File: config.mk
export PLATFORM = ihp-sg13g2
export DESIGN_NAME = freq_div_prog_flat
export DESIGN_NICKNAME = d
export VERILOG_FILES = /design/src/rtl/freq_div_prog_if.sv /design/src/rtl/freq_div_prog.sv /design/src/flat_wrapper.sv
export SDC_FILE = /design/constraint.sdc
export NUM_CORES = 1
export LEC_CHECK = 0
export ABC_CLOCK_PERIOD_IN_PS = 2400
export BUFFER_PORTS_ARGS = -buffer_cell sg13g2_buf_2
export CAP_MARGIN = 10
export CORE_MARGIN = 20
export CORE_UTILIZATION = 35
export CTS_CLUSTER_SIZE = 4
export DETAILED_ROUTE_END_ITERATION = 10
export PLACE_DENSITY = 0.61
export SLEW_MARGIN = 40
export SYNTH_ARGS = -nofsm -noshare
export SYNTH_HDL_FRONTEND = slang
export SYNTH_SLANG_ARGS = --single-unit
File: constraint.sdc
create_clock -name orgin_clk -period 2.4 [get_ports orgin_clk]
set_input_delay 0.24 -clock orgin_clk [delete_from_list [all_inputs] [get_ports orgin_clk]]
set_output_delay 0.24 -clock orgin_clk [all_outputs]
set_load 0.05 [all_outputs]
File: src/rtl/freq_div_prog_if.sv
// Control and status bundle for the programmable clock divider.
// The master side owns enable and divisor loading; the slave side is the divider.
interface freq_div_prog_if #(
  parameter int WIDTH = 16
);
  logic             en;
  logic [WIDTH-1:0] div_val;
  logic             div_load;
  logic             out_clk;
  logic             tick;
  logic [WIDTH-1:0] div_act;
  logic             upd_pend;
  logic             div_err;

  modport master (
    output en, div_val, div_load,
    input  out_clk, tick, div_act, upd_pend, div_err
  );

  modport slave (
    input  en, div_val, div_load,
    output out_clk, tick, div_act, upd_pend, div_err
  );
endinterface

File: src/rtl/freq_div_prog.sv
// Runtime-programmable integer clock divider.
// Odd divisors reach 50% duty by OR-ing the period flop with a negedge copy of itself.
// A newly loaded divisor only takes effect at a period wrap (or while stopped),
// so out_clk never produces a runt pulse.
//
// state   | meaning
// ST_IDLE | stopped; counter cleared, out_clk low, pending divisor applied each cycle
// ST_RUN  | counting 0..div_act-1; out_clk high for the first half of the period
module freq_div_prog #(
  parameter int WIDTH       = 16,
  parameter int DEFAULT_DIV = 4
) (
  input logic            orgin_clk,
  input logic            reset_n,
  freq_div_prog_if.slave bus
);

  typedef enum logic {
    ST_IDLE = 1'b0,
    ST_RUN  = 1'b1
  } state_t;

  localparam logic [WIDTH-1:0] LP_DEF = WIDTH'(DEFAULT_DIV);
  localparam logic [WIDTH-1:0] LP_ONE = WIDTH'(1);
  localparam logic [WIDTH-1:0] LP_TWO = WIDTH'(2);

  state_t           r_state;
  state_t           w_state_nxt;
  logic [WIDTH-1:0] r_cnt;
  logic [WIDTH-1:0] w_cnt_nxt;
  logic [WIDTH-1:0] w_cnt_step;
  logic [WIDTH-1:0] w_half;
  logic             r_pos;
  logic             w_pos_nxt;
  logic             r_neg;
  logic             r_tick;
  logic             w_tick_nxt;
  logic [WIDTH-1:0] r_div_act;
  logic [WIDTH-1:0] r_div_pend;
  logic [WIDTH-1:0] w_div_req;
  logic             r_upd_pend;
  logic             r_div_err;
  logic             w_wrap;
  logic             w_apply;
  logic             w_bad_val;

  // H is derived from the divisor in effect; it only changes at a wrap.
  assign w_half     = r_div_act >> 1;
  assign w_wrap     = (r_cnt == (r_div_act - LP_ONE));
  assign w_cnt_step = w_wrap ? '0 : (r_cnt + LP_ONE);
  // While stopped the counter sits at 0, so applying there is also runt-free.
  assign w_apply    = (r_state == ST_IDLE) || w_wrap;
  assign w_bad_val  = (bus.div_val < LP_TWO);
  assign w_div_req  = w_bad_val ? LP_TWO : bus.div_val;

  // Next-state and next-counter decode for the run/stop sequencer.
  always_comb begin
    w_state_nxt = r_state;
    w_cnt_nxt   = r_cnt;
    w_pos_nxt   = r_pos;
    w_tick_nxt  = 1'b0;
    if (!bus.en) begin
      w_state_nxt = ST_IDLE;
      w_cnt_nxt   = '0;
      w_pos_nxt   = 1'b0;
    end else if (r_state == ST_IDLE) begin
      w_state_nxt = ST_RUN;
      w_cnt_nxt   = '0;
      w_pos_nxt   = 1'b1;
      w_tick_nxt  = 1'b1;
    end else begin
      w_cnt_nxt   = w_cnt_step;
      w_pos_nxt   = (w_cnt_step < w_half);
      w_tick_nxt  = (w_cnt_step == '0);
    end
  end

  // State, period counter, high-phase flop and tick registers.
  always_ff @(posedge orgin_clk or negedge reset_n) begin
    if (!reset_n) begin
      r_state <= ST_IDLE;
      r_cnt   <= '0;
      r_pos   <= 1'b0;
      r_tick  <= 1'b0;
    end else begin
      r_state <= w_state_nxt;
      r_cnt   <= w_cnt_nxt;
      r_pos   <= w_pos_nxt;
      r_tick  <= w_tick_nxt;
    end
  end

  // Divisor load/apply; a load in the apply cycle stays pending (load wins).
  always_ff @(posedge orgin_clk or negedge reset_n) begin
    if (!reset_n) begin
      r_div_act  <= LP_DEF;
      r_div_pend <= LP_DEF;
      r_upd_pend <= 1'b0;
      r_div_err  <= 1'b0;
    end else begin
      r_div_err <= bus.div_load && w_bad_val;
      if (w_apply) begin
        r_div_act  <= r_div_pend;
        r_upd_pend <= 1'b0;
      end
      if (bus.div_load) begin
        r_div_pend <= w_div_req;
        r_upd_pend <= 1'b1;
      end
    end
  end

  // Half-cycle delayed copy of the high-phase flop, used to stretch odd periods.
  always_ff @(negedge orgin_clk or negedge reset_n) begin
    if (!reset_n) begin
      r_neg <= 1'b0;
    end else begin
      r_neg <= r_pos;
    end
  end

  assign bus.out_clk  = r_div_act[0] ? (r_pos | r_neg) : r_pos;
  assign bus.tick     = r_tick;
  assign bus.div_act  = r_div_act;
  assign bus.upd_pend = r_upd_pend;
  assign bus.div_err  = r_div_err;

endmodule

File: src/flat_wrapper.sv
// flat-port wrapper written by rule: the top's interface ports become plain ports
module freq_div_prog_flat 
#(
  parameter int WIDTH       = 16,
  parameter int DEFAULT_DIV = 4
)
  (orgin_clk, reset_n, bus_en, bus_div_val, bus_div_load, bus_out_clk, bus_tick, bus_div_act, bus_upd_pend, bus_div_err);
  freq_div_prog_if #(.WIDTH(WIDTH)) bus_i ();
  input logic orgin_clk;
  input logic reset_n;
  input wire logic [$bits(bus_i.en)-1:0] bus_en;
  input wire logic [$bits(bus_i.div_val)-1:0] bus_div_val;
  input wire logic [$bits(bus_i.div_load)-1:0] bus_div_load;
  output wire logic [$bits(bus_i.out_clk)-1:0] bus_out_clk;
  output wire logic [$bits(bus_i.tick)-1:0] bus_tick;
  output wire logic [$bits(bus_i.div_act)-1:0] bus_div_act;
  output wire logic [$bits(bus_i.upd_pend)-1:0] bus_upd_pend;
  output wire logic [$bits(bus_i.div_err)-1:0] bus_div_err;
  assign bus_i.en = bus_en;
  assign bus_i.div_val = bus_div_val;
  assign bus_i.div_load = bus_div_load;
  assign bus_out_clk = bus_i.out_clk;
  assign bus_tick = bus_i.tick;
  assign bus_div_act = bus_i.div_act;
  assign bus_upd_pend = bus_i.upd_pend;
  assign bus_div_err = bus_i.div_err;
  freq_div_prog #(.WIDTH(WIDTH), .DEFAULT_DIV(DEFAULT_DIV)) u_core (.orgin_clk(orgin_clk), .reset_n(reset_n), .bus(bus_i));
endmodule
After elaboration in Yosys (flattened, before gate mapping)
Index checks and enable logic that the tools add are counted.
W data, S select, Z words.
{"block": "classes", "eq_ne": 1, "n_lt_le_gt_ge": 2, "n_reduce_logical": 4, "bitwise_logic": 2, "add_sub_neg": 2, "mux": 12}
{"operator": "$mux W16", "n": 4}
{"operator": "$add A16 B1 Y16 const B", "n": 1}
{"operator": "$eq A16 B16 Y1", "n": 1}
{"operator": "$logic_not A16 Y1", "n": 1}
{"operator": "$lt A16 B15 Y1", "n": 1}
{"operator": "$lt A16 B2 Y1 const B", "n": 1}
{"operator": "$sub A16 B1 Y16 const B", "n": 1}
{"operator": "$mux W1", "n": 8}
{"operator": "$reduce_bool A2 Y1", "n": 1}
{"operator": "$logic_and A1 B1 Y1", "n": 1}
{"operator": "$logic_or A1 B1 Y1", "n": 1}
{"operator": "$not A1 Y1", "n": 1}
{"operator": "$or A1 B1 Y1", "n": 1}
{"block": "totals", "input_bits": 20, "word_cells": 32, "out_inout_bits": 20, "ff_bits": 54}

Longest topological paths before layout
Gate-level depths: netlist of the first run.
{"block": "depth", "word_depth": 6, "mapped_depth": 15, "mapped_depth_nobuf": 10}

==> run metrics, run 1 <==
Reg clk slew, reported paths 30 ps; DRT Wirelength 12.86 mm; fin cells 487; Layout Utilization 0.3766; final setup margin 247.6 ps; Area after DPL 6864 sq um; largest net degree at the start of global routing 9; Mapped Cells 435; vias in the first global route 3077; post-synthesis simple-gate area fraction 0.2573; n_taps 0; DP Cell Count 472; PortBufs 39; post-DP HPWL 10.32 mm; WS Path Type reg2reg; cell area after synthesis 6806 sq um; multi-input logic area 3446 sq um; Fmax 464.6 MHz; clk root buf buf_8; Antenna diodes 0; xor and xnor area share after synthesis 0.05545; maximum net fanout on the critical path 8; GRT Total Usage 0.05515; outcome completed; clock tree buffer depth 2; nets@finish 506; TritonCTS buffer count 9; CP arrival 2200 ps; CTS HTree Levels 3; Syn Nets 455; Max-Cap Viols 0; setup tns final 0 ps; Boundary Pins 40; WL/cell 26.40 microns; leading area contributor after synthesis dfrbpq_1; final hold slack 175.0 ps; Die Height 179.4 microns; mux cell area share after synthesis 0.07225; maximum VDD drop 2.454 mV; Avg Cell Area, Syn 15.65 sq um; count leader, synth dfrbpq_1; minimum clock period 2152 ps; Clock Latency Late Sink 210 ps; total power 2.193 mW; starting density of the core 0.3593; Yosys cell types 38; initial antenna violation count 0; first-pass GRT wire length 20.18 mm; synthesis-to-finish area growth 4.825%; flops & latches, synth 54; GRT Residual Overflow 0; RD Place Congestion 0.5212; fin. max-slew vios 0; Compound-Gate Fraction of Synth Area 0.1213; Fin Clk Skew 31.88 ps; share of cells above drive strength 1 0.1335; CTS tree done; # fillers 1213; Final ANT Viol Nets 0; cts hold-fix bufs 0; drt drc 0; chip width 179.4 microns; Rows 36; vias per cell 6.470; Worst Setup Slack post-DPL 198.0 ps; sequential fraction of the synthesis area 0.3887; DR vias 3151; Fin. Hold Viols 0; Tightest Pin Transition 248.2 ps; Hold Path Class in2reg; Worst setup SP type flop; Top FF cell, synth dfrbpq_1; TritonRoute pass-1 iters 4; final setup fails 0; Static Leak 768.3 nW; largest cells by area after synthesis dfrbpq_1 (39%), mux2_1 (6.9%), o21ai_1 (4.4%); CP endpoint kind flop; final period utilization 0.8968; TritonCTS Sinks 54; Synth warnings 1; RSZ-0062 raised after global routing no; Core Area 18940 sq um; post-route cell area 7134 sq um; headroom to the max-slew limit 0.9010; Die Area 32200 sq um; first-iteration detailed-routing DRC count 157; Synth top area share 0.3887; largest family of logic cells by synthesized area simple AND/OR/NAND/NOR gates; register area 2645 sq um; max-fanout violation count 0; CP required 2450 ps; PD cells 307.4 nW/um^2; most frequent cells after synthesis dfrbpq_1 (54), nor2_1 (40), o21ai_1 (33), a21oi_1 (29), nand2_1 (28)
## path summary, 6_finish.rpt
path / to / from / slack, ps / cells after the start
setup / recovery: u_core.bus.div_act[3] / u_core.bus.div_act[1] / 250 / 13
hold reg to reg: u_core.bus.div_act[12] / u_core.r_div_pend[12] / 280 / 2
hold / removal: u_core.r_state / bus_en / 170 / 1
min in group asynchronous: u_core.bus.div_act[12] / reset_n / 440 / 2
max in group asynchronous: u_core.r_neg / reset_n / 980 / 1
setup reg to reg: u_core.bus.div_act[3] / u_core.bus.div_act[1] / 250 / 13
## layout make-up
class                   count  area share
repair buffers             81     0.09715
clock buffers              10     0.03077
clock inverters             3    0.002289
inverters                  21     0.01602
flip-flops and latches     54      0.3708
multi-input cells         318      0.4830
## routing by layer
metal | global-route usage | up-vias | wire (microns)
Metal1 | - | 1649 | -
Metal2 | 0.1465 | 1424 | 7067
Metal3 | 0.07957 | 78 | 5231
Metal4 | 0.002558 | 0 | 560
Metal5 | 0 | - | 0
## critical path, stage by stage (launching register included)
cell and delay, ps:
dfrbpq_1 230, nand2b_1 150, nor4_2 200, buf_8 130, mux2_2 180, a22oi_1 120
nand4_1 190, or2_1 240, buf_1 120, nand2_2 100, buf_8 110, buf_1 110
nand2_1 90, o21ai_1 50
## what timing repair did
action | CTS | global route
gates resized for setup | 0 | 0
setup buffers | 0 | 3
endpoints found under the setup margin | 0 | 4
## cell usage in the layout (no fill, tap or decap), types with 5 or more instances in the layout
master,n
a221oi_1,9
nand3_1,18
xor2_1,9
and2_1,10
and4_1,10
nor3_1,11
nor4_2,5
nor4_1,9
buf_1,40
nor2b_1,9
buf_8,11
xnor2_1,17
dfrbpq_1,54
nand4_1,8
o21ai_1,33
a21oi_1,29
buf_2,40
mux2_1,26
a21o_1,7
or2_1,6
nand2_1,28
nor2_1,40
nand2b_1,11
inv_1,24
## sequential cells by signal (all words and copies together) (netlist names)
| register | count |
|---|---|
| u_core.r_div_pend | 16 |
| u_core.bus.upd_pend | 1 |
| u_core.bus.tick | 1 |
| u_core.bus.div_act | 16 |
| u_core.r_pos | 1 |
| u_core.r_state | 1 |
| u_core.bus.div_err | 1 |
| u_core.r_neg | 1 |
| u_core.r_cnt | 16 |
## power by group
part | total (mW) | switching (mW) | internal (mW)
clock | 0.506 | 0.221 | 0.285
sequential | 1.33 | 0.0467 | 1.28
combinational | 0.359 | 0.222 | 0.137
total | 2.19 | 0.489 | 1.70
## logic make-up (layout without fill, tap and decap cells)
family / after synthesis / count (layout)
flops: 54 / 54
xor+xnor: 26 / 26
simple gates: 183 / 183
mux: 27 / 27
buf+inv: 63 / 115
compound gates: 82 / 82
No activity file was read; power rests on OpenSTA's default activity.
==> run 2: changes to the inputs <==
ABC_AREA = 1   (was not set)
PLACE_DENSITY = 0.62   (was 0.61)
==> run metrics, run 2 <==
outcome finished with violations; failing checks setup timing; CTS tree done; switching share of power 0.2118 (-0.01126); maximum net fanout on the critical path 6 (-2); Reg clk slew, reported paths 50 ps (+20 ps); RD Place Congestion 0.5214 (about the same); GRT Residual Overflow 0 (unchanged); DRT Wirelength 10.78 mm (-16%); Antenna diodes 0 (unchanged); highest-count cells in the layout ignoring fill and taps nand2_1 (91), inv_1 (57), buf_1 (55), dfrbpq_1 (53); drt drc 0 (unchanged); Fin. Hold Viols 0 (unchanged); Boundary Pins 40 (unchanged); Die Area 27480 sq um (-15%); WS Path Type reg2reg; Area after DPL 6209 sq um (-9.5%); Tightest Pin Transition 240.8 ps (-7.482 ps); share of cells above drive strength 1 0.1683 (+0.03487); TritonCTS Sinks 54 (unchanged); Avg Cell Area, Syn 14.05 sq um (-10%); final hold slack 105.1 ps (-69.86 ps); internal power 1.509 mW (-11%); global routing usage on Metal2 0.1388 (-0.007668); chip width 165.8 microns (-7.6%); sequential fraction of the synthesis area 0.4779 (+0.08919); PD cells 294.3 nW/um^2 (-4.3%); Syn Nets 414 (-9.0%); TritonCTS buffer count 9 (unchanged); post-route cell area 6508 sq um (-8.8%); PortBufs 39 (unchanged); first-pass GRT wire length 17.01 mm (-16%); final setup margin -10.26 ps (-257.9 ps); CP required 2520 ps (+70 ps); Core Area 15150 sq um (-20%); Fin Clk Skew 7.917 ps (-23.96 ps); most frequent cells after synthesis nand2_1 (97), inv_1 (55), dfrbpq_1 (54), nor2_1 (47), nand3_1 (24); sequential group share of total power 0.680 (+0.074); headroom to the max-slew limit 0.9040 (+0.002984); largest net degree at the start of global routing 9 (unchanged); clk root buf buf_4; Fmax 414.9 MHz (-11%); synthesis-to-finish area growth 17.57%; starting density of the core 0.3653 (+0.006011); Worst Hold Depth 1 (unchanged); P_sw 0.4057 mW (-17%); vias per cell 5.449 (-16%); post-DP HPWL 8.797 mm (-15%); Top FF cell, synth dfrbpq_1; nets@finish 518 (+2.4%); leading area contributor after synthesis dfrbpq_1; n_taps 0 (unchanged); Synth warnings 1 (unchanged); TritonRoute pass-1 iters 4 (unchanged); Yosys cell types 28 (-26%); vias in the first global route 2772 (-9.9%); CP arrival 2530 ps (+330 ps); final period utilization 1.004 (+0.1074); global-route Metal3 utilization 0.08215 (+0.002587); GRT Total Usage 0.05359 (-0.001557); DR vias 2719 (-14%); Die Height 165.8 microns (-7.6%); CP endpoint kind flop; cts hold-fix bufs 0 (unchanged); logic gate share of total power 0.142 (-0.022); Max-Cap Viols 0 (unchanged); GRT busiest layer Metal2; initial antenna violation count 0 (unchanged); clock group share of total power 0.178 (-0.053); RSZ-0062 raised after global routing yes; minimum clock period 2410 ps (+257.9 ps); CTS HTree Levels 3 (unchanged); WL/cell 21.61 microns (-18%); Worst setup SP type flop; R2R depth 22 (+9); fin. max-slew vios 0 (unchanged); final setup fails 1 (+1); clock tree buffer depth 2 (unchanged); largest cells by area after synthesis dfrbpq_1 (48%), nand2_1 (13%), nor2_1 (6.2%); Mapped Cells 394 (-9.4%); Final ANT Viol Nets 0 (unchanged); first-iteration detailed-routing DRC count 81 (-48%); commonest non-fill, non-tap cell in the layout nand2_1; Static Leak 561.5 nW (-27%); cell area after synthesis 5536 sq um (-19%); flops & latches, synth 54 (unchanged); Synth top area share 0.4779 (+0.08919); max-fanout violation count 0 (unchanged); GR Layer Usage Metal4 0 (-0.002558); Hold Path Class in2reg; count leader, synth nand2_1; Rows 32 (-11%); Clock Latency Late Sink 240 ps (+30 ps); maximum VDD drop 3.764 mV (+53%)
run 2: worst max-delay path, cell delays in order, from the launching register on:
cell and delay [ps]:
dfrbpq_2 200, nor2_2 80, nand4_1 160, nor3_2 140, nand4_1 110, buf_4 110, nor2_2 80, nand3_1 170
nand2_1 80, nand3_1 110, nand2_2 60, nand2_2 50, nor2b_2 60, nand2_2 90, buf_1 140, nand2_1 80
buf_1 90, inv_1 40, a22oi_1 100, inv_1 50, a21oi_1 150, nand2_2 80, a21oi_2 50
run 2: cell type report:
class	instances	area [sq um]
Fill cell	986	8646
Sequential cell	54	2647
Multi-Input combinational cell	278	2569
Timing Repair Buffer	100	843.7
Inverter	54	293.9
Clock buffer	10	137.9
Clock inverter	3	16.33
run 2: what timing repair did:
item	CTS	global route
setup endpoints to repair	0	2
resized for setup	0	14
setup buffers	0	14
run 2: kinds of logic (layout without fill, tap and decap cells):
group	after synthesis	in the layout	share of synthesized area
buffers and inverters	62	167	0.06457
and+or+nand+nor	209	209	0.3111
xor gates and xnor gates	19	19	0.04982
DFF	54	54	0.4779
muxes	7	7	0.02294
AOI/OAI and AO/OA	43	43	0.07371
run 2: power groups by stage:
stage | logic [mW] | registers [mW] | clock network [mW]
after floorplan | 0.120 | 1.36 | 0.00311
after global placement | 0.264 | 1.32 | 0.00311
after detailed placement | 0.266 | 1.32 | 0.00311
after CTS | 0.266 | 1.30 | 0.349
after global routing | 0.298 | 1.31 | 0.381
final | 0.272 | 1.30 | 0.342
run 2: worst paths after layout:
| path | start | endpoint | slack [ps] |
|---|---|---|---|
| setup / recovery | u_core.bus.div_act[0] | u_core.r_pos | -10 |
| hold / removal | bus_en | u_core.r_state | 110 |
| setup reg to reg | u_core.bus.div_act[0] | u_core.r_pos | -10 |
| hold reg to reg | u_core.r_div_pend[8] | u_core.bus.div_act[8] | 290 |
| max in group asynchronous | reset_n | u_core.r_neg | 930 |
| min in group asynchronous | reset_n | u_core.r_cnt[10] | 240 |
run 2: per-stage QoR:
step	std cells	worst slack, ps	utilization	power [mW]	setup TNS, ps
floorplan	394	52.20	-	1.484	0
global placement	473	59.22	0.4097	1.583	0
detailed placement	473	28.41	0.4097	1.586	0
CTS	485	2.434	0.4195	1.917	0
global route	499	-241.4	0.4295	1.986	-444.9
finish	499	-10.26	0.4295	1.915	-10.26
run 2: metal layers:
metal   wire length [microns]  share of wire
Metal5                      0              0
Metal4                    121          0.011
Metal3                   4560           0.42
Metal2                   6100           0.57
